This run uses the ASAP7 PDK with modified .lib files. The gates' delay, capacitance and power values were changed, so the results differ from those of the original ASAP7. The other PDK files (.lef, .gds, wire RC) are unchanged.

[config.mk]
export PLATFORM = asap7
export DESIGN_NAME = inst_fetch_unit
export DESIGN_NICKNAME = d
export VERILOG_FILES = /design/src/rtl/cpu_pkg.sv /design/src/rtl/fetch_skid_buf.sv /design/src/rtl/inst_fetch_unit.sv
export SDC_FILE = /design/constraint.sdc
export NUM_CORES = 1
export LEC_CHECK = 0
export BC_NLDM_LIB_FILES = /design/modified/asap7sc7p5t_AO_RVT_FF_nldm_211120.lib /design/modified/asap7sc7p5t_INVBUF_RVT_FF_nldm_220122.lib /design/modified/asap7sc7p5t_OA_RVT_FF_nldm_211120.lib /design/modified/asap7sc7p5t_SIMPLE_RVT_FF_nldm_211120.lib /design/modified/asap7sc7p5t_SEQ_RVT_FF_nldm_220123.lib
export BUFFER_PORTS_ARGS = -buffer_cell BUFx2_ASAP7_75t_R
export CORE_MARGIN = 1.2
export CORE_UTILIZATION = 56
export CORNER = BC
export DETAILED_ROUTE_END_ITERATION = 12
export PLACE_DENSITY = 0.87
export SYNTH_ARGS = -nofsm -noshare
export SYNTH_HDL_FRONTEND = slang
export SYNTH_SLANG_ARGS = --single-unit
[constraint.sdc]
# times in ps, capacitances in fF
create_clock -name clk -period 390 [get_ports clk]
set_input_delay 58.5 -clock clk [delete_from_list [all_inputs] [get_ports clk]]
set_output_delay 58.5 -clock clk [all_outputs]
set_load 2 [all_outputs]
[src/rtl/cpu_pkg.sv]
// cpu_pkg: shared definitions for the fetch front end.
//   Instruction field bit positions used when splitting the IF/ID word for decode,
//   datapath widths, the default reset PC and the PC increment helper.
package cpu_pkg;

  localparam int INSTR_W = 16;
  localparam int PC_W    = 16;

  localparam logic [PC_W-1:0] RESET_PC_DEFAULT = 16'h0000;

  // Instruction layout: [15:12] opcode, [11:8] rd, [7:4] rs1, [3:0] rs2.
  // The 8-bit immediate overlays rs1/rs2.
  localparam int OPC_MSB = 15;
  localparam int OPC_LSB = 12;
  localparam int RD_MSB  = 11;
  localparam int RD_LSB  = 8;
  localparam int RS1_MSB = 7;
  localparam int RS1_LSB = 4;
  localparam int RS2_MSB = 3;
  localparam int RS2_LSB = 0;
  localparam int IMM_MSB = 7;
  localparam int IMM_LSB = 0;

  // Word-addressed PC: plain binary increment, wrapping FFFF -> 0000.
  function automatic logic [PC_W-1:0] pc_next(input logic [PC_W-1:0] pc);
    return pc + PC_W'(1);
  endfunction

endpackage

[src/rtl/fetch_skid_buf.sv]
// fetch_skid_buf: one-entry holding slot for an instruction and its PC.
//   Catches a memory response that arrives while decode is stalled, so the
//   response is not lost and no re-fetch is needed.
// Ports:
//   clk, rst            clock, asynchronous active-high reset
//   push                store push_instr/push_pc (slot becomes full)
//   pop                 slot contents consumed (slot becomes empty)
//   flush               empty the slot; wins over push and pop
//   push_instr, push_pc data written on push
//   valid, instr, pc    slot state and contents
module fetch_skid_buf
  import cpu_pkg::*;
(
  input  logic               clk,
  input  logic               rst,
  input  logic               push,
  input  logic               pop,
  input  logic               flush,
  input  logic [INSTR_W-1:0] push_instr,
  input  logic [PC_W-1:0]    push_pc,
  output logic               valid,
  output logic [INSTR_W-1:0] instr,
  output logic [PC_W-1:0]    pc
);

  // Push and pop never coincide in practice (push needs IF/ID blocked, pop
  // needs it free), so push is simply given precedence.
  always_ff @(posedge clk or posedge rst) begin
    if (rst) begin
      valid <= 1'b0;
      instr <= '0;
      pc    <= '0;
    end else if (flush) begin
      valid <= 1'b0;
    end else if (push) begin
      valid <= 1'b1;
      instr <= push_instr;
      pc    <= push_pc;
    end else if (pop) begin
      valid <= 1'b0;
    end
  end

endmodule

[src/rtl/inst_fetch_unit.sv]
// inst_fetch_unit: instruction fetch stage feeding decode.
//   Holds the PC, issues word-addressed requests to instruction memory (at most
//   one outstanding), captures responses into the IF/ID register and splits out
//   the decode fields. Honours stall from hazard logic and redirect from branch
//   resolution.
// Ports:
//   clk, rst                      clock, asynchronous active-high reset
//   stall                         decode cannot accept; hold IF/ID
//   branch_taken, branch_target   redirect pulse and new PC
//   imem_req, imem_addr           request valid and word address (= pc)
//   imem_gnt                      memory accepts the request this cycle
//   imem_rvalid, imem_rdata       response valid and instruction word
//   if_id_valid/instr/pc          IF/ID pipeline register
//   if_id_opcode/rd_addr/rs1_addr/rs2_addr/imm_off  field slices of if_id_instr
module inst_fetch_unit
  import cpu_pkg::*;
#(
  parameter logic [PC_W-1:0] RESET_PC = RESET_PC_DEFAULT,
  parameter int              INSTR_W  = 16
) (
  input  logic               clk,
  input  logic               rst,
  input  logic               stall,
  input  logic               branch_taken,
  input  logic [PC_W-1:0]    branch_target,
  output logic               imem_req,
  output logic [PC_W-1:0]    imem_addr,
  input  logic               imem_gnt,
  input  logic               imem_rvalid,
  input  logic [INSTR_W-1:0] imem_rdata,
  output logic               if_id_valid,
  output logic [INSTR_W-1:0] if_id_instr,
  output logic [PC_W-1:0]    if_id_pc,
  output logic [3:0]         if_id_opcode,
  output logic [3:0]         if_id_rd_addr,
  output logic [3:0]         if_id_rs1_addr,
  output logic [3:0]         if_id_rs2_addr,
  output logic [7:0]         if_id_imm_off
);

  logic [PC_W-1:0]    pc;
  logic [PC_W-1:0]    req_pc;
  logic               outstanding;
  logic               discard;

  logic               skid_valid;
  logic [INSTR_W-1:0] skid_instr;
  logic [PC_W-1:0]    skid_pc;

  logic               can_load;
  logic               resp_live;
  logic               grant;
  logic               skid_push;
  logic               skid_pop;

  assign can_load  = !stall || !if_id_valid;
  assign resp_live = imem_rvalid && !discard;

  // A new request is allowed when the slot is free (or freeing this cycle),
  // the skid slot is empty and an arriving response will not need the skid
  // slot. Gating with rst keeps the request low while reset is held.
  assign imem_req = !rst && !branch_taken && !skid_valid
                    && (!outstanding || imem_rvalid)
                    && !(resp_live && stall && if_id_valid);
  assign imem_addr = pc;
  assign grant     = imem_req && imem_gnt;

  assign skid_push = !branch_taken && resp_live && !can_load;
  assign skid_pop  = !branch_taken && skid_valid && can_load;

  fetch_skid_buf u_skid (
    .clk        (clk),
    .rst        (rst),
    .push       (skid_push),
    .pop        (skid_pop),
    .flush      (branch_taken),
    .push_instr (imem_rdata),
    .push_pc    (req_pc),
    .valid      (skid_valid),
    .instr      (skid_instr),
    .pc         (skid_pc)
  );

  // PC and request tracking. On redirect, a request still in flight cannot be
  // cancelled at the memory, so its response is marked for discard instead.
  always_ff @(posedge clk or posedge rst) begin
    if (rst) begin
      pc          <= RESET_PC;
      req_pc      <= RESET_PC;
      outstanding <= 1'b0;
      discard     <= 1'b0;
    end else if (branch_taken) begin
      pc <= branch_target;
      if (imem_rvalid) begin
        outstanding <= 1'b0;
        discard     <= 1'b0;
      end else if (outstanding) begin
        discard <= 1'b1;
      end
    end else begin
      if (grant) begin
        pc          <= pc_next(pc);
        req_pc      <= pc;
        outstanding <= 1'b1;
      end else if (imem_rvalid) begin
        outstanding <= 1'b0;
      end
      if (imem_rvalid && discard) begin
        discard <= 1'b0;
      end
    end
  end

  // IF/ID register. The skid slot is older than anything in flight, so it is
  // drained first; while it is full no request is issued, so no response can
  // compete with it.
  always_ff @(posedge clk or posedge rst) begin
    if (rst) begin
      if_id_valid <= 1'b0;
      if_id_instr <= '0;
      if_id_pc    <= '0;
    end else if (branch_taken) begin
      if_id_valid <= 1'b0;
    end else if (skid_pop) begin
      if_id_valid <= 1'b1;
      if_id_instr <= skid_instr;
      if_id_pc    <= skid_pc;
    end else if (resp_live && can_load) begin
      if_id_valid <= 1'b1;
      if_id_instr <= imem_rdata;
      if_id_pc    <= req_pc;
    end else if (!stall) begin
      if_id_valid <= 1'b0;
    end
  end

  assign if_id_opcode   = if_id_instr[OPC_MSB:OPC_LSB];
  assign if_id_rd_addr  = if_id_instr[RD_MSB:RD_LSB];
  assign if_id_rs1_addr = if_id_instr[RS1_MSB:RS1_LSB];
  assign if_id_rs2_addr = if_id_instr[RS2_MSB:RS2_LSB];
  assign if_id_imm_off  = if_id_instr[IMM_MSB:IMM_LSB];

endmodule

[asap7_excerpts/config.mk]
# Excerpt of asap7/config.mk
# A value set with ?= is a default, which the design's own settings replace.
export DONT_USE_CELLS          = *x1p*_ASAP7* *xp*_ASAP7*
export DONT_USE_CELLS          += SDF* ICG*
export PLACE_DENSITY ?= 0.60
export MIN_ROUTING_LAYER       ?= M2
export MIN_CLK_ROUTING_LAYER   ?= M4
export MAX_ROUTING_LAYER       ?= M7
[asap7_excerpts/tech.lef]
# Excerpt of asap7/lef/asap7_tech_1x_201209.lef
LAYER M2
  TYPE ROUTING ;
  DIRECTION HORIZONTAL ;
  WIDTH 0.018 ;
  PITCH 0.045 0.036 ;
END M2
LAYER M3
  TYPE ROUTING ;
  DIRECTION VERTICAL ;
  PITCH 0.036 ;
  WIDTH 0.018 ;
END M3
LAYER M4
  TYPE ROUTING ;
  DIRECTION HORIZONTAL ;
  PITCH 0.048 ;
  WIDTH 0.024 ;
END M4
LAYER M5
  TYPE ROUTING ;
  DIRECTION VERTICAL ;
  PITCH 0.048 ;
  WIDTH 0.024 ;
END M5
LAYER M6
  TYPE ROUTING ;
  DIRECTION HORIZONTAL ;
  PITCH 0.064 ;
  WIDTH 0.032 ;
END M6
LAYER M7
  TYPE ROUTING ;
  DIRECTION VERTICAL ;
  PITCH 0.064 ;
  WIDTH 0.032 ;
  TYPE ROUTING ;
  DIRECTION VERTICAL ;
END M7
# Excerpt of asap7/lef/asap7sc7p5t_28_R_1x_220121a.lef
SITE asap7sc7p5t
  CLASS CORE ;
  SIZE 0.054 BY 0.270 ;
END asap7sc7p5t
[asap7_excerpts/setRC.tcl]
# Excerpt of asap7/setRC.tcl
# kohm/um and fF/um, for estimates until the routed wires are extracted.
set_layer_rc -layer M2 -resistance 4.62311E-02 -capacitance 1.84542E-01
set_layer_rc -layer M3 -resistance 3.63251E-02 -capacitance 1.53955E-01
set_layer_rc -layer M4 -resistance 2.03083E-02 -capacitance 1.89434E-01
set_layer_rc -layer M5 -resistance 1.93005E-02 -capacitance 1.71593E-01
set_layer_rc -layer M6 -resistance 1.18619E-02 -capacitance 1.76146E-01
set_layer_rc -layer M7 -resistance 1.25311E-02 -capacitance 1.47030E-01
set_wire_rc -signal -resistance 3.23151E-02 -capacitance 1.73323E-01
set_wire_rc -clock -resistance 5.13971E-02 -capacitance 1.44549E-01
[asap7_excerpts/modified/cells.lib]
/* modified .lib (not the original values) */
/* Excerpt of the modified library that the flow read. Cells: for some kinds of gate, the type with
   the most instances after synthesis of the first run. Some cells of the worst setup path after
   layout of the first run are included. Some of that path's arcs have their delay table, with only
   the index points near the path's slews and loads. Further tables are examples, with their first
   few index points only. Units and nominal conditions, the same in each file, are given once. Other
   cells, attributes and tables are omitted. */
/* /design/modified/asap7sc7p5t_AO_RVT_FF_nldm_211120.lib (modified) */
library (asap7sc7p5t_AO_RVT_FF_nldm_211120) {
  delay_model : table_lookup;
  capacitive_load_unit (1,ff);
  leakage_power_unit : "1pW";
  time_unit : "1ps";
  voltage_unit : "1V";
  nom_voltage : 0.77;
  lu_table_template (delay_template_7x7_x1) {
    variable_1 : input_net_transition;
    variable_2 : total_output_net_capacitance;
  }
  power_lut_template (power_template_7x7_x1) {
    variable_1 : input_transition_time;
    variable_2 : total_output_net_capacitance;
  }
  cell (AO21x1_ASAP7_75t_R) {
    area : 0.08748;
    leakage_power () {
      value : 91.0368;
    }
    pin (Y) {
      direction : output;
      function : "(A1 * A2) + (B)";
      max_capacitance : 46.08;
      timing () {
        related_pin : "A1";
        timing_sense : positive_unate;
        timing_type : combinational;
        cell_rise (delay_template_7x7_x1) {
          index_1 ("5, 10, 20");
          index_2 ("0.72, 1.44, 2.88");
          values ( \
            "15.1358, 17.928, 22.9293", \
            "16.2135, 19.0103, 24.0049", \
            "17.9979, 20.8458, 25.8936" \
          );
        }
      }
      internal_power () {
        related_pin : "B";
        when : "(!A1 * !A2)";
        rise_power (power_template_7x7_x1) {
          index_1 ("5, 10");
          index_2 ("0.72, 1.44, 2.88");
          values ( \
            "0.112107, 0.117381, 0.121954", \
            "0.106724, 0.111064, 0.115798" \
          );
        }
      }
    }
    pin (A1) {
      direction : input;
      capacitance : 0.533207;
      rise_capacitance : 0.533207;
      fall_capacitance : 0.525973;
    }
    pin (A2) {
      direction : input;
      capacitance : 0.545389;
      rise_capacitance : 0.545389;
      fall_capacitance : 0.545241;
    }
    pin (B) {
      direction : input;
      capacitance : 0.545638;
      rise_capacitance : 0.539063;
      fall_capacitance : 0.545638;
    }
  }
}
/* /design/modified/asap7sc7p5t_INVBUF_RVT_FF_nldm_220122.lib (modified) */
library (asap7sc7p5t_INVBUF_RVT_FF_nldm_211120) {
  lu_table_template (delay_template_7x7_x1) {
    variable_1 : input_net_transition;
    variable_2 : total_output_net_capacitance;
  }
  cell (BUFx2_ASAP7_75t_R) {
    area : 0.0729;
    leakage_power () {
      value : 66.9735;
    }
    pin (Y) {
      direction : output;
      function : "A";
      max_capacitance : 92.16;
    }
    pin (A) {
      direction : input;
      capacitance : 0.761695;
      rise_capacitance : 0.761695;
      fall_capacitance : 0.761252;
    }
  }
  cell (BUFx3_ASAP7_75t_R) {
    area : 0.08748;
    pin (Y) {
      direction : output;
      function : "A";
      max_capacitance : 92.16;
      timing () {
        related_pin : "A";
        timing_sense : positive_unate;
        timing_type : combinational;
        cell_rise (delay_template_7x7_x1) {
          index_1 ("20, 40, 80");
          index_2 ("23.04, 46.08");
          values ( \
            "40.6189, 63.6767", \
            "44.8143, 67.8845", \
            "50.3404, 73.4159" \
          );
        }
      }
    }
    pin (A) {
      direction : input;
      capacitance : 0.915437;
      rise_capacitance : 0.915243;
      fall_capacitance : 0.915437;
    }
  }
  cell (INVx1_ASAP7_75t_R) {
    area : 0.04374;
    leakage_power () {
      value : 31.6377;
    }
    pin (Y) {
      direction : output;
      function : "!A";
      max_capacitance : 46.08;
      timing () {
        related_pin : "A";
        timing_sense : negative_unate;
        timing_type : combinational;
        cell_fall (delay_template_7x7_x1) {
          index_1 ("10, 20, 40");
          index_2 ("0.72, 1.44");
          values ( \
            "5.08297, 6.82557", \
            "6.3996, 8.73777", \
            "8.04188, 11.1944" \
          );
        }
      }
    }
    pin (A) {
      direction : input;
      capacitance : 0.834134;
      rise_capacitance : 0.834087;
      fall_capacitance : 0.834134;
    }
  }
  cell (INVx2_ASAP7_75t_R) {
    area : 0.05832;
    pin (Y) {
      direction : output;
      function : "!A";
      max_capacitance : 92.16;
      timing () {
        related_pin : "A";
        timing_sense : negative_unate;
        timing_type : combinational;
        cell_rise (delay_template_7x7_x1) {
          index_1 ("20, 40, 80");
          index_2 ("1.44, 2.88, 5.76");
          values ( \
            "7.1027, 9.68609, 13.6215", \
            "9.44108, 12.8579, 18.1977", \
            "12.6785, 17.3412, 24.4525" \
          );
        }
      }
    }
    pin (A) {
      direction : input;
      capacitance : 1.61095;
      rise_capacitance : 1.60978;
      fall_capacitance : 1.61095;
    }
  }
}
/* /design/modified/asap7sc7p5t_OA_RVT_FF_nldm_211120.lib (modified) */
library (asap7sc7p5t_OA_RVT_FF_nldm_211120) {
  lu_table_template (delay_template_7x7_x1) {
    variable_1 : input_net_transition;
    variable_2 : total_output_net_capacitance;
  }
  power_lut_template (power_template_7x7_x1) {
    variable_1 : input_transition_time;
    variable_2 : total_output_net_capacitance;
  }
  cell (OA21x2_ASAP7_75t_R) {
    area : 0.10206;
    leakage_power () {
      value : 74.5876;
    }
    pin (Y) {
      direction : output;
      function : "(A1 * B) + (A2 * B)";
      max_capacitance : 92.16;
      timing () {
        related_pin : "A1";
        timing_sense : positive_unate;
        timing_type : combinational;
        cell_rise (delay_template_7x7_x1) {
          index_1 ("5, 10, 20");
          index_2 ("1.44, 2.88, 5.76");
          values ( \
            "25.2482, 29.3333, 36.3307", \
            "27.6074, 31.6934, 38.6854", \
            "32.1306, 36.1746, 43.1523" \
          );
        }
      }
      internal_power () {
        related_pin : "B";
        when : "(!A1 * A2)";
        rise_power (power_template_7x7_x1) {
          index_1 ("5, 10");
          index_2 ("1.44, 2.88, 5.76");
          values ( \
            "0.271953, 0.284538, 0.298563", \
            "0.264563, 0.276313, 0.291083" \
          );
        }
      }
    }
    pin (A1) {
      direction : input;
      capacitance : 0.810048;
      rise_capacitance : 0.799257;
      fall_capacitance : 0.810048;
    }
    pin (A2) {
      direction : input;
      capacitance : 0.849522;
      rise_capacitance : 0.849522;
      fall_capacitance : 0.849432;
    }
    pin (B) {
      direction : input;
      capacitance : 0.833581;
      rise_capacitance : 0.833581;
      fall_capacitance : 0.82432;
    }
  }
}
/* /design/modified/asap7sc7p5t_SIMPLE_RVT_FF_nldm_211120.lib (modified) */
library (asap7sc7p5t_SIMPLE_RVT_FF_nldm_250407) {
  lu_table_template (delay_template_7x7) {
    variable_1 : input_net_transition;
    variable_2 : total_output_net_capacitance;
  }
  cell (AND4x1_ASAP7_75t_R) {
    area : 0.10206;
    cell_leakage_power : 60.849;
    leakage_power () {
      value : 60.849;
    }
    pin (Y) {
      direction : output;
      function : "(A * B * C * D)";
      max_capacitance : 46.08;
      timing () {
        related_pin : "A";
        timing_sense : positive_unate;
        timing_type : combinational;
        cell_rise (delay_template_7x7) {
          index_1 ("5, 10, 20, 40");
          index_2 ("1.44, 2.88");
          values ( \
            "34.8522, 42.5532", \
            "36.6907, 44.3724", \
            "40.7899, 48.4484", \
            "46.8928, 54.7734" \
          );
        }
      }
    }
    pin (A) {
      direction : input;
      capacitance : 0.835139;
      rise_capacitance : 0.833613;
      fall_capacitance : 0.835139;
    }
    pin (B) {
      direction : input;
      capacitance : 0.779601;
      rise_capacitance : 0.779601;
      fall_capacitance : 0.766211;
    }
    pin (C) {
      direction : input;
      capacitance : 0.777381;
      rise_capacitance : 0.777381;
      fall_capacitance : 0.762803;
    }
    pin (D) {
      direction : input;
      capacitance : 0.800171;
      rise_capacitance : 0.800171;
      fall_capacitance : 0.784667;
    }
  }
  cell (NAND2x1_ASAP7_75t_R) {
    area : 0.08748;
    cell_leakage_power : 71.5623;
    leakage_power () {
      value : 71.5623;
    }
    pin (Y) {
      direction : output;
      function : "(!A) + (!B)";
      max_capacitance : 46.08;
      timing () {
        related_pin : "A";
        timing_sense : negative_unate;
        timing_type : combinational;
        cell_rise (delay_template_7x7) {
          index_1 ("5, 10");
          index_2 ("0.72, 1.44");
          values ( \
            "9.69368, 12.1965", \
            "11.7425, 14.2603" \
          );
        }
      }
    }
    pin (A) {
      direction : input;
      capacitance : 1.29478;
      rise_capacitance : 1.29478;
      fall_capacitance : 1.25437;
    }
    pin (B) {
      direction : input;
      capacitance : 1.29666;
      rise_capacitance : 1.29473;
      fall_capacitance : 1.29666;
    }
  }
  cell (NOR2x1_ASAP7_75t_R) {
    area : 0.08748;
    cell_leakage_power : 36.6983;
    leakage_power () {
      value : 36.6983;
    }
    pin (Y) {
      direction : output;
      function : "(!A * !B)";
      max_capacitance : 46.08;
      timing () {
        related_pin : "A";
        timing_sense : negative_unate;
        timing_type : combinational;
        cell_rise (delay_template_7x7) {
          index_1 ("5, 10, 20");
          index_2 ("0.72, 1.44, 2.88");
          values ( \
            "8.44325, 10.794, 15.3917", \
            "9.95984, 12.3856, 17.0063", \
            "11.9137, 14.8059, 19.9403" \
          );
        }
      }
    }
    pin (A) {
      direction : input;
      capacitance : 1.25286;
      rise_capacitance : 1.21066;
      fall_capacitance : 1.25286;
    }
    pin (B) {
      direction : input;
      capacitance : 1.26982;
      rise_capacitance : 1.26982;
      fall_capacitance : 1.26756;
    }
  }
  cell (OR4x1_ASAP7_75t_R) {
    area : 0.10206;
    cell_leakage_power : 75.802;
    leakage_power () {
      value : 75.802;
    }
    pin (Y) {
      direction : output;
      function : "(A) + (B) + (C) + (D)";
      max_capacitance : 46.08;
    }
    pin (A) {
      direction : input;
      capacitance : 0.683207;
      rise_capacitance : 0.683207;
      fall_capacitance : 0.681595;
    }
    pin (B) {
      direction : input;
      capacitance : 0.638191;
      rise_capacitance : 0.62623;
      fall_capacitance : 0.638191;
    }
    pin (C) {
      direction : input;
      capacitance : 0.636827;
      rise_capacitance : 0.623653;
      fall_capacitance : 0.636827;
    }
    pin (D) {
      direction : input;
      capacitance : 0.655661;
      rise_capacitance : 0.641337;
      fall_capacitance : 0.655661;
    }
  }
  cell (OR5x1_ASAP7_75t_R) {
    area : 0.11664;
    pin (Y) {
      direction : output;
      function : "(A) + (B) + (C) + (D) + (E)";
      max_capacitance : 46.08;
      timing () {
        related_pin : "D";
        timing_sense : positive_unate;
        timing_type : combinational;
        cell_rise (delay_template_7x7) {
          index_1 ("40, 80, 160");
          index_2 ("0.72, 1.44");
          values ( \
            "29.3232, 32.2434", \
            "36.5017, 39.4994", \
            "45.357, 48.6452" \
          );
        }
      }
    }
    pin (A) {
      direction : input;
      capacitance : 0.590034;
      rise_capacitance : 0.590034;
      fall_capacitance : 0.588053;
    }
    pin (B) {
      direction : input;
      capacitance : 0.543377;
      rise_capacitance : 0.531527;
      fall_capacitance : 0.543377;
    }
    pin (C) {
      direction : input;
      capacitance : 0.541293;
      rise_capacitance : 0.528868;
      fall_capacitance : 0.541293;
    }
    pin (D) {
      direction : input;
      capacitance : 0.541715;
      rise_capacitance : 0.528325;
      fall_capacitance : 0.541715;
    }
    pin (E) {
      direction : input;
      capacitance : 0.584115;
      rise_capacitance : 0.569872;
      fall_capacitance : 0.584115;
    }
  }
  cell (TIEHIx1_ASAP7_75t_R) {
    area : 0.04374;
    cell_leakage_power : 0.847549;
    leakage_power () {
      value : 0.847549;
    }
    pin (H) {
      direction : output;
      function : "1";
    }
  }
  cell (XNOR2x2_ASAP7_75t_R) {
    area : 0.16038;
    cell_leakage_power : 138.929;
    leakage_power () {
      value : 138.929;
    }
    pin (Y) {
      direction : output;
      function : "(A * B) + (!A * !B)";
      max_capacitance : 92.16;
      timing () {
        related_pin : "A";
        timing_sense : non_unate;
        timing_type : combinational;
        cell_rise (delay_template_7x7) {
          index_1 ("5, 10, 20");
          index_2 ("1.44, 2.88");
          values ( \
            "33.7985, 37.4944", \
            "35.6818, 39.3865", \
            "38.978, 42.678" \
          );
        }
      }
    }
    pin (A) {
      direction : input;
      capacitance : 1.20129;
      rise_capacitance : 1.19417;
      fall_capacitance : 1.20129;
    }
    pin (B) {
      direction : input;
      capacitance : 1.12592;
      rise_capacitance : 1.12592;
      fall_capacitance : 1.01922;
    }
  }
}
/* /design/modified/asap7sc7p5t_SEQ_RVT_FF_nldm_220123.lib (modified) */
library (asap7sc7p5t_SEQ_RVT_FF_nldm_220123) {
  lu_table_template (delay_template_7x7) {
    variable_1 : input_net_transition;
    variable_2 : total_output_net_capacitance;
  }
  power_lut_template (passive_power_template_7x1) {
    variable_1 : input_transition_time;
  }
  cell (DFFASRHQNx1_ASAP7_75t_R) {
    area : 0.37908;
    leakage_power () {
      value : 177.324;
    }
    pin (QN) {
      direction : output;
      function : "IQN";
      max_capacitance : 46.08;
      timing () {
        related_pin : "CLK";
        timing_sense : non_unate;
        timing_type : rising_edge;
        cell_fall (delay_template_7x7) {
          index_1 ("10, 20, 40, 80");
          index_2 ("1.44, 2.88");
          values ( \
            "55.8306, 64.2317", \
            "59.5493, 67.9618", \
            "65.0645, 73.4648", \
            "72.3904, 80.7955" \
          );
        }
      }
    }
    pin (CLK) {
      direction : input;
      capacitance : 0.538373;
      rise_capacitance : 0.538373;
      fall_capacitance : 0.538165;
      internal_power () {
        when : "(!D * !RESETN * !SETN * !QN)";
        rise_power (passive_power_template_7x1) {
          index_1 ("5, 10");
          values ( \
            "0.270945, 0.267025" \
          );
        }
      }
    }
    pin (D) {
      direction : input;
      capacitance : 0.667069;
      rise_capacitance : 0.667069;
      fall_capacitance : 0.663947;
    }
    pin (RESETN) {
      direction : input;
      capacitance : 0.859113;
      rise_capacitance : 0.859113;
      fall_capacitance : 0.856324;
    }
    pin (SETN) {
      direction : input;
      capacitance : 1.24597;
      rise_capacitance : 1.24346;
      fall_capacitance : 1.24597;
    }
    ff (IQN,IQNN) {
      clear : "!SETN";
      clocked_on : "CLK";
      next_state : "!D";
      preset : "!RESETN";
    }
  }
}
Results with the modified .lib:
### Cells and area after synthesis of the first run, for the excerpt's cell types

Cells by type:

| library cell | count | area (um^2) |
|---|---|---|
| INVx1 | 107 | 4.680 |
| DFFASRHQNx1 | 100 | 37.908 |
| OA21x2 | 81 | 8.267 |
| AO21x1 | 54 | 4.724 |
| BUFx2 | 49 | 3.572 |
| NAND2x1 | 19 | 1.662 |
| NOR2x1 | 7 | 0.612 |
| AND4x1 | 6 | 0.612 |
| OR4x1 | 5 | 0.510 |
| BUFx3 | 5 | 0.437 |
| OR5x1 | 2 | 0.233 |
| INVx2 | 2 | 0.117 |
| XNOR2x2 | 1 | 0.160 |
| TIEHIx1 | 1 | 0.044 |
| types not in the excerpt (17) | 78 | 10.046 |
| all cells | 517 | 73.585 |

### Slew, load and delay along the final worst setup path of the first run

Loads are pin plus wire capacitance. Wire resistance can move a delay away from a plain table lookup.

| launch | value |
|---|---|
| path type | reg-to-output |
| launch clock arrival | 58.1 ps |

Arc by arc:

| library cell | arc | edge in and out | input wire delay (ps) | slew at the input (ps) | output load (fF) | arc delay (ps) | arrival at the output (ps) |
|---|---|---|---|---|---|---|---|
| DFFASRHQNx1 | CLK to QN | rise to fall | 0.0 | 24.1 | 2.83 | 68.6 | 126.7 |
| INVx2 | A to Y | fall to rise | 0.2 | 35.8 | 4.05 | 14.0 | 141.0 |
| AND4x1 | A to Y | rise to rise | 0.5 | 18.4 | 2.54 | 45.9 | 187.3 |
| BUFx3 | A to Y | rise to rise | 0.2 | 34.9 | 26.91 | 41.6 | 229.1 |
| OR5x1 | D to Y | rise to rise | 1.8 | 71.9 | 1.06 | 36.4 | 267.4 |
| INVx1 | A to Y | rise to fall | 0.1 | 13.8 | 0.82 | 5.9 | 273.3 |
| BUFx2 | A to Y | fall to fall | 0.0 | 6.6 | 2.23 | 17.0 | 290.4 |

| end of the path | value |
|---|---|
| arrival | 290.6 ps |
| data required time | 331.5 ps |
| path slack | 40.9 ps |

Results with the modified .lib:
==> run_results.csv, run 1 <==
group,metric,value,unit
run_status,status,"finished, final reports clean",
critical_path,path_buf_inv,4,
synth,synth_cells,517,
power_and_ir_drop,pwr_density_cell,11990,nW/um^2
sta,fin_crit,349.1,ps
grt,grt_pass1_wl,2.403,mm
synth,postSynthAreaPerCell,0.1423,um^2
critical_path,cp_slowest_stage_delay,69,ps
clock_tree,cts.sinks,100,
sta,tns,0,ps
grt,grt_use_total,9.427,%
layout,final_layout_size_suffix_gt1_share,34.82,%
layout,regArea,37.91,um^2
sta,final-max-slew-violation-count,0,
synth,yosys_warnings,1,
power_and_ir_drop,switchingPower,385.1,uW
clock_tree,cts_buffers,9,
drt,first_pass_iters,5,
critical_path,setup.worst_path.class,"reg -> out",
floorplan,num_rows,41,
drt,drc,0,
synth,netlist-cell-type-count,31,
layout,syn_to_final_growth,17.18,%
placed_design,dpl.hpwl,1.037,mm
sta,max_freq,2865,MHz
drt,viasPerCell,7.054,
clock_tree,cts_tree,"built",
placed_design,placed_cell_area,84.87,um^2
power_and_ir_drop,combPwrFrac,39.8,%
worst_hold_path,min_path_type,"in -> async",
drt,wl_per_cell,1.905,um
synth,synth-seq-area-share,51.52,%
synth,ys_ff_latch,100,
layout,mostFrequentLayoutCell,"BUFx2",
floorplan,die_area,192.2,um^2
floorplan,core,126.1,um^2
clock_tree,clock_path_buffers,2,
critical_path,r2r_slack,83,ps
grt,grt_max_degree,101,
critical_path,path_cells,"INVx2, AND4x1, BUFx3, OR5x1, INVx1, BUFx2",
grt,gr-total-overflow,0,
critical_path,cp.required,332,ps
critical_path,timing.rr.start,"discard$_DFFE_PP0P_",
clock_tree,clk_pin_slew,24,ps
power_and_ir_drop,pwr-share-clk,18.6,%
layout,antenna-diode-count,0,
critical_path,crit_family,"simple AND/OR/NAND/NOR gates",
placed_design,gp_congestion,0.5451,
sta,final.setup_skew,3.712,ps
drt,wl,1.480,mm
grt,grt_pass1_vias,5040,
critical_path,start_kind,"register",
power_and_ir_drop,internal_power,648.7,uW
drt,first_iter_violations,213,
sta,rsz0062_at_grt,"false",
drt,wl_m3,690,um
drt,wl_m4,228,um
run,cap_violations,0,
floorplan,chipHeight,13.86,um
layout,final_cell_mix,"BUFx2, INVx1, DFFASRHQNx1, TIEHIx1, OA21x2",
clock_tree,cts_setup_buffers,0,
synth,netlist_area,73.59,um^2
critical_path,crit_slowest_cell,"DFFASRHQNx1",
power_and_ir_drop,pwr-share-seq,41.5,%
clock_tree,cts_resized,0,
floorplan,start_util,58.34,%
critical_path,rr_worst_depth,5,
critical_path,timing.rr.end,"req_pc[15]$_DFFE_PP0P_",
layout,nets,728,
power_and_ir_drop,swShare,37.25,%
layout,fillers,665,
layout,multiInputGateArea,26.40,um^2
power_and_ir_drop,p_leak,0.03292,uW
floorplan,dieWidth,13.86,um
sta,whs,7.327,ps
sta,tightest_slew,232.2,ps
drt,ant_nets,0,
layout,fin_area,86.23,um^2
sta,hold_viol_final,0,
placed_design,portBuffers,111,
clock_tree,htree_levels,3,
clock_tree,postCtsHoldBufs,0,
clock_tree,root_buffer,"BUFx4",
floorplan,io_pins,112,
sta,fin_crit_sh,89.50,%
power_and_ir_drop,ir_worst_vdd,0.003594,V
drt,wl_m2,501,um
clock_tree,clock_latency,59,ps
sta,setup_viol,0,
sta,slew_headroom,27.44,%
critical_path,worst_ep_arrival_time,291,ps
critical_path,end_kind,"output port",
critical_path,critical_path.max_fanout,35,
drt,vias,5481,
[worst register-to-register path, stage by stage (launching register included)]
cell and delay [ps]:
DFFASRHQNx1 70, NAND2x1 28, OR3x2 27, AND3x2 77
BUFx6f 48, OA21x2 41
[synth_stat cells, drive strengths merged]
cell type | number | area [um^2]
OR5 | 2 | 0.2333
OR2 | 5 | 0.5249
OA31 | 1 | 0.2187
AO222 | 1 | 0.1750
AND4 | 8 | 0.8456
AND3 | 3 | 0.2624
AO21 | 54 | 4.724
AO221 | 35 | 5.103
OR3 | 8 | 0.8165
BUF | 57 | 4.447
AO32 | 9 | 1.050
AOI221 | 1 | 0.2041
NAND2 | 19 | 1.662
OA211 | 1 | 0.1166
XNOR2 | 1 | 0.1604
NOR2 | 8 | 0.7582
INV | 109 | 4.797
OA21 | 81 | 8.267
TIEHI | 1 | 0.04374
OR4 | 5 | 0.5103
DFFASRHQN | 100 | 37.91
AND2 | 6 | 0.5249
AOI21 | 2 | 0.2333
[logic make-up after synthesis]
| logic type | Yosys count | synth area share, % |
|---|---|---|
| buffers and inverters | 166 | 12.56 |
| flip-flops | 100 | 51.52 |
| AO/OA/AOI/OAI | 185 | 27.30 |
| AND/OR/NAND/NOR | 64 | 8.342 |
| XOR/XNOR | 1 | 0.2180 |
| other | 1 | 0.05944 |
[worst max-delay path by stage]
stage,start,to,cells past startpoint,slack (ps)
after floorplan,rst,req_pc[5]$_DFFE_PP0P_,7,17
final,if_id_valid$_DFFE_PP0P_,imem_req,6,41
after detailed placement,rst,req_pc[4]$_DFFE_PP0P_,6,78
after global routing,if_id_valid$_DFFE_PP0P_,imem_req,6,30
after CTS,if_id_valid$_DFFE_PP0P_,imem_req,6,38
after global placement,rst,req_pc[15]$_DFFE_PP0P_,6,83
[stage by stage]
| stage | setup WS (ps) | utilization (%) | total power [uW] | cells |
|---|---|---|---|---|
| CTS | 38.41 | 68.36 | 1035 | 777 |
| global route | 30.04 | 68.36 | 1069 | 777 |
| detailed placement | 78.49 | 67.29 | 849.0 | 761 |
| global placement | 82.70 | 67.29 | 840.4 | 761 |
| finish | 40.94 | 68.36 | 1034 | 777 |
| floorplan | 17.05 | - | 772.0 | 616 |
[flip-flops by register name, summed over array words and instances, names as in the netlist]
signal	cells
if_id_valid	1
u_skid.instr	16
outstanding	1
if_id_pc	16
discard	1
if_id_instr	16
u_skid.pc	16
imem_addr	16
u_skid.valid	1
req_pc	16
[power by group through the flow]
| stage | clock network (uW) | registers [uW] | logic [uW] |
|---|---|---|---|
| floorplan | 0 | 433 | 339 |
| global placement | 0 | 436 | 405 |
| detailed placement | 0 | 438 | 411 |
| CTS | 194 | 429 | 413 |
| global route | 204 | 433 | 432 |
| finish | 193 | 429 | 412 |
[final cells by class]
class,count,area share [%]
clock buffers,10,1.150
tie cells,100,5.073
multi-input cells,250,30.62
clock inverters,6,0.4227
repair buffers,120,10.43
inverters,109,5.563
flip-flops and latches,100,43.96
well taps,82,2.773
[routing by layer]
layer / track usage (%) / share of wire, %
M7: 0 / 0
M2: 21.99 / 34
M4: 3.268 / 15
M5: 3.242 / 4.1
M6: 0 / 0
M3: 18.16 / 47
Note: power is estimated with default switching activity, not from simulation.
==> run 2: changes to the inputs <==
- CORE_ASPECT_RATIO: default -> 1.1
- RECOVER_POWER: default -> 25
Results with the modified .lib:
==> run 2 against run 1 <==
Against the previous run:
- critical path depth did not move
- routed wire length grew 1.2%
- setup slack worse by 4.0 ps
- non-clock buffer count is the same
- total power up 2.0%
- core utilization up 0.24 points
- the run now ends with capacitance limit, slew limit unresolved
- clock power rose by 10%
- final cell count increased by 0.51%
==> run_results.csv, run 2 (synthesis results as in run 1) <==
group,metric,value,unit
sta,fin_crit,353.0,ps
placed_design,gp_congestion,0.5348,
run_status,violations,"capacitance limit, slew limit",
sta,worst_slack,36.96,ps
layout,syn_to_final_growth,17.48,%
layout,antenna-diode-count,0,
clock_tree,cts_setup_buffers,0,
sta,final-max-slew-violation-count,101,
grt,grt_use_total,9.621,%
clock_tree,cts_buffers,9,
drt,ant_nets,0,
worst_hold_path,min_path_type,"in -> reg",
critical_path,cp.required,332,ps
clock_tree,clk_pin_slew,27,ps
drt,first_pass_iters,5,
clock_tree,postCtsHoldBufs,0,
sta,max_freq,2833,MHz
floorplan,die_area,192.2,um^2
floorplan,dieWidth,13.33,um
layout,nets,728,
floorplan,io_pins,112,
clock_tree,cts.sinks,100,
run,cap_violations,1,
sta,hold_viol_final,0,
sta,tightest_slew,444.9,ps
run_status,status,"complete, but fails checks",
placed_design,portBuffers,111,
critical_path,critical_path.max_fanout,35,
layout,regArea,37.91,um^2
layout,mostFrequentLayoutCell,"BUFx2",
drt,wl_per_cell,1.918,um
sta,rsz0062_at_grt,"false",
clock_tree,clock_path_buffers,2,
sta,tns,0,ps
layout,final_cell_mix,"BUFx2, INVx1, DFFASRHQNx1, TIEHIx1, OA21x2",
grt,grt_pass1_vias,5031,
clock_tree,root_buffer,"BUFx4",
critical_path,end_kind,"output port",
sta,whs,7.414,ps
grt,grt_max_degree,101,
floorplan,num_rows,43,
floorplan,start_util,58.39,%
clock_tree,cts_tree,"built",
drt,viasPerCell,6.986,
drt,wl,1.498,mm
layout,final_layout_size_suffix_gt1_share,34.68,%
critical_path,worst_ep_arrival_time,295,ps
floorplan,core,126.0,um^2
power_and_ir_drop,ir_worst_vdd,0.006537,V
floorplan,chipHeight,14.42,um
grt,grt_pass1_wl,2.440,mm
critical_path,start_kind,"register",
sta,fin_crit_sh,90.52,%
layout,multiInputGateArea,26.40,um^2
clock_tree,clock_latency,61,ps
layout,instances_no_fill,781,
power_and_ir_drop,p_leak,0.03304,uW
clock_tree,htree_levels,3,
sta,slew_headroom,-39.02,%
placed_design,dp_slack,63.86,ps
drt,vias,5456,
critical_path,setup.worst_path.class,"reg -> out",
placed_design,dpl.hpwl,1.043,mm
sta,final.setup_skew,5.525,ps
placed_design,placed_cells,765,
drt,drc,0,
sta,setup_viol,0,
layout,fillers,651,
power_and_ir_drop,pwr_density_cell,12200,nW/um^2
grt,gr-total-overflow,0,
clock_tree,cts_resized,0,
drt,first_iter_violations,218,
[run 2: power breakdown]
part	internal [uW]	total [uW]	switching [uW]	leakage (uW)
clock	65.5	213	147	0.000967
combinational	207	412	205	0.0209
sequential	386	430	43.8	0.0112
total	659	1050	396	0.0330
[run 2: final cells by class]
cell class                      count  share of cell area, %
Multi-Input combinational cell    250                  30.54
Tap cell                           86                  2.901
Tie cell                          100                  5.060
Sequential cell                   100                  43.85
Clock inverter                      6                 0.5903
Clock buffer                       10                  1.198
Timing Repair Buffer              120                  10.32
Inverter                          109                  5.532
[run 2: final timing paths]
path / from / endpoint / slack, ps / cells after the start
setup / recovery: if_id_valid$_DFFE_PP0P_ / imem_req / 37 / 6
min in group asynchronous: rst / imem_addr[5]$_DFFE_PP0P_ / 67 / 3
hold / removal: imem_rvalid / discard$_DFFE_PP0P_ / 7 / 2
hold reg to reg: req_pc[1]$_DFFE_PP0P_ / req_pc[1]$_DFFE_PP0P_ / 57 / 1
setup reg to reg: if_id_valid$_DFFE_PP0P_ / u_skid.pc[12]$_DFFE_PP0P_ / 77 / 6
max in group asynchronous: rst / imem_addr[11]$_DFFE_PP0P_ / 207 / 3
[run 2: layer usage]
layer	GRT usage, %	routed length [um]	vias to the layer above	part of all wire, %
M7	0	0	-	0
M6	0	0	0	0
M5	2.992	46	0	3.1
M4	3.957	244	45	16
M3	18.93	724	550	48
M2	21.51	482	2905	32
M1	-	-	1956	-
[run 2: through the flow]
| step | total power, uW | utilization, % | instance area, um^2 |
|---|---|---|---|
| 2_1_floorplan | 772.0 | - | 77.92 |
| 3_5_place_dp | 848.9 | 67.44 | 84.99 |
| 5_1_grt | 1092 | 68.60 | 86.44 |
| 4_1_cts | 1056 | 68.67 | 86.53 |
| 6_report | 1055 | 68.60 | 86.44 |
| 3_3_place_gp | 840.9 | 67.44 | 84.99 |
[run 2: critical path, stage by stage, from the launching register on]
cell	delay, ps
DFFASRHQNx1	67
INVx2	14
AND4x1	46
BUFx3	44
OR5x1	38
INVx1	6
BUFx2	17
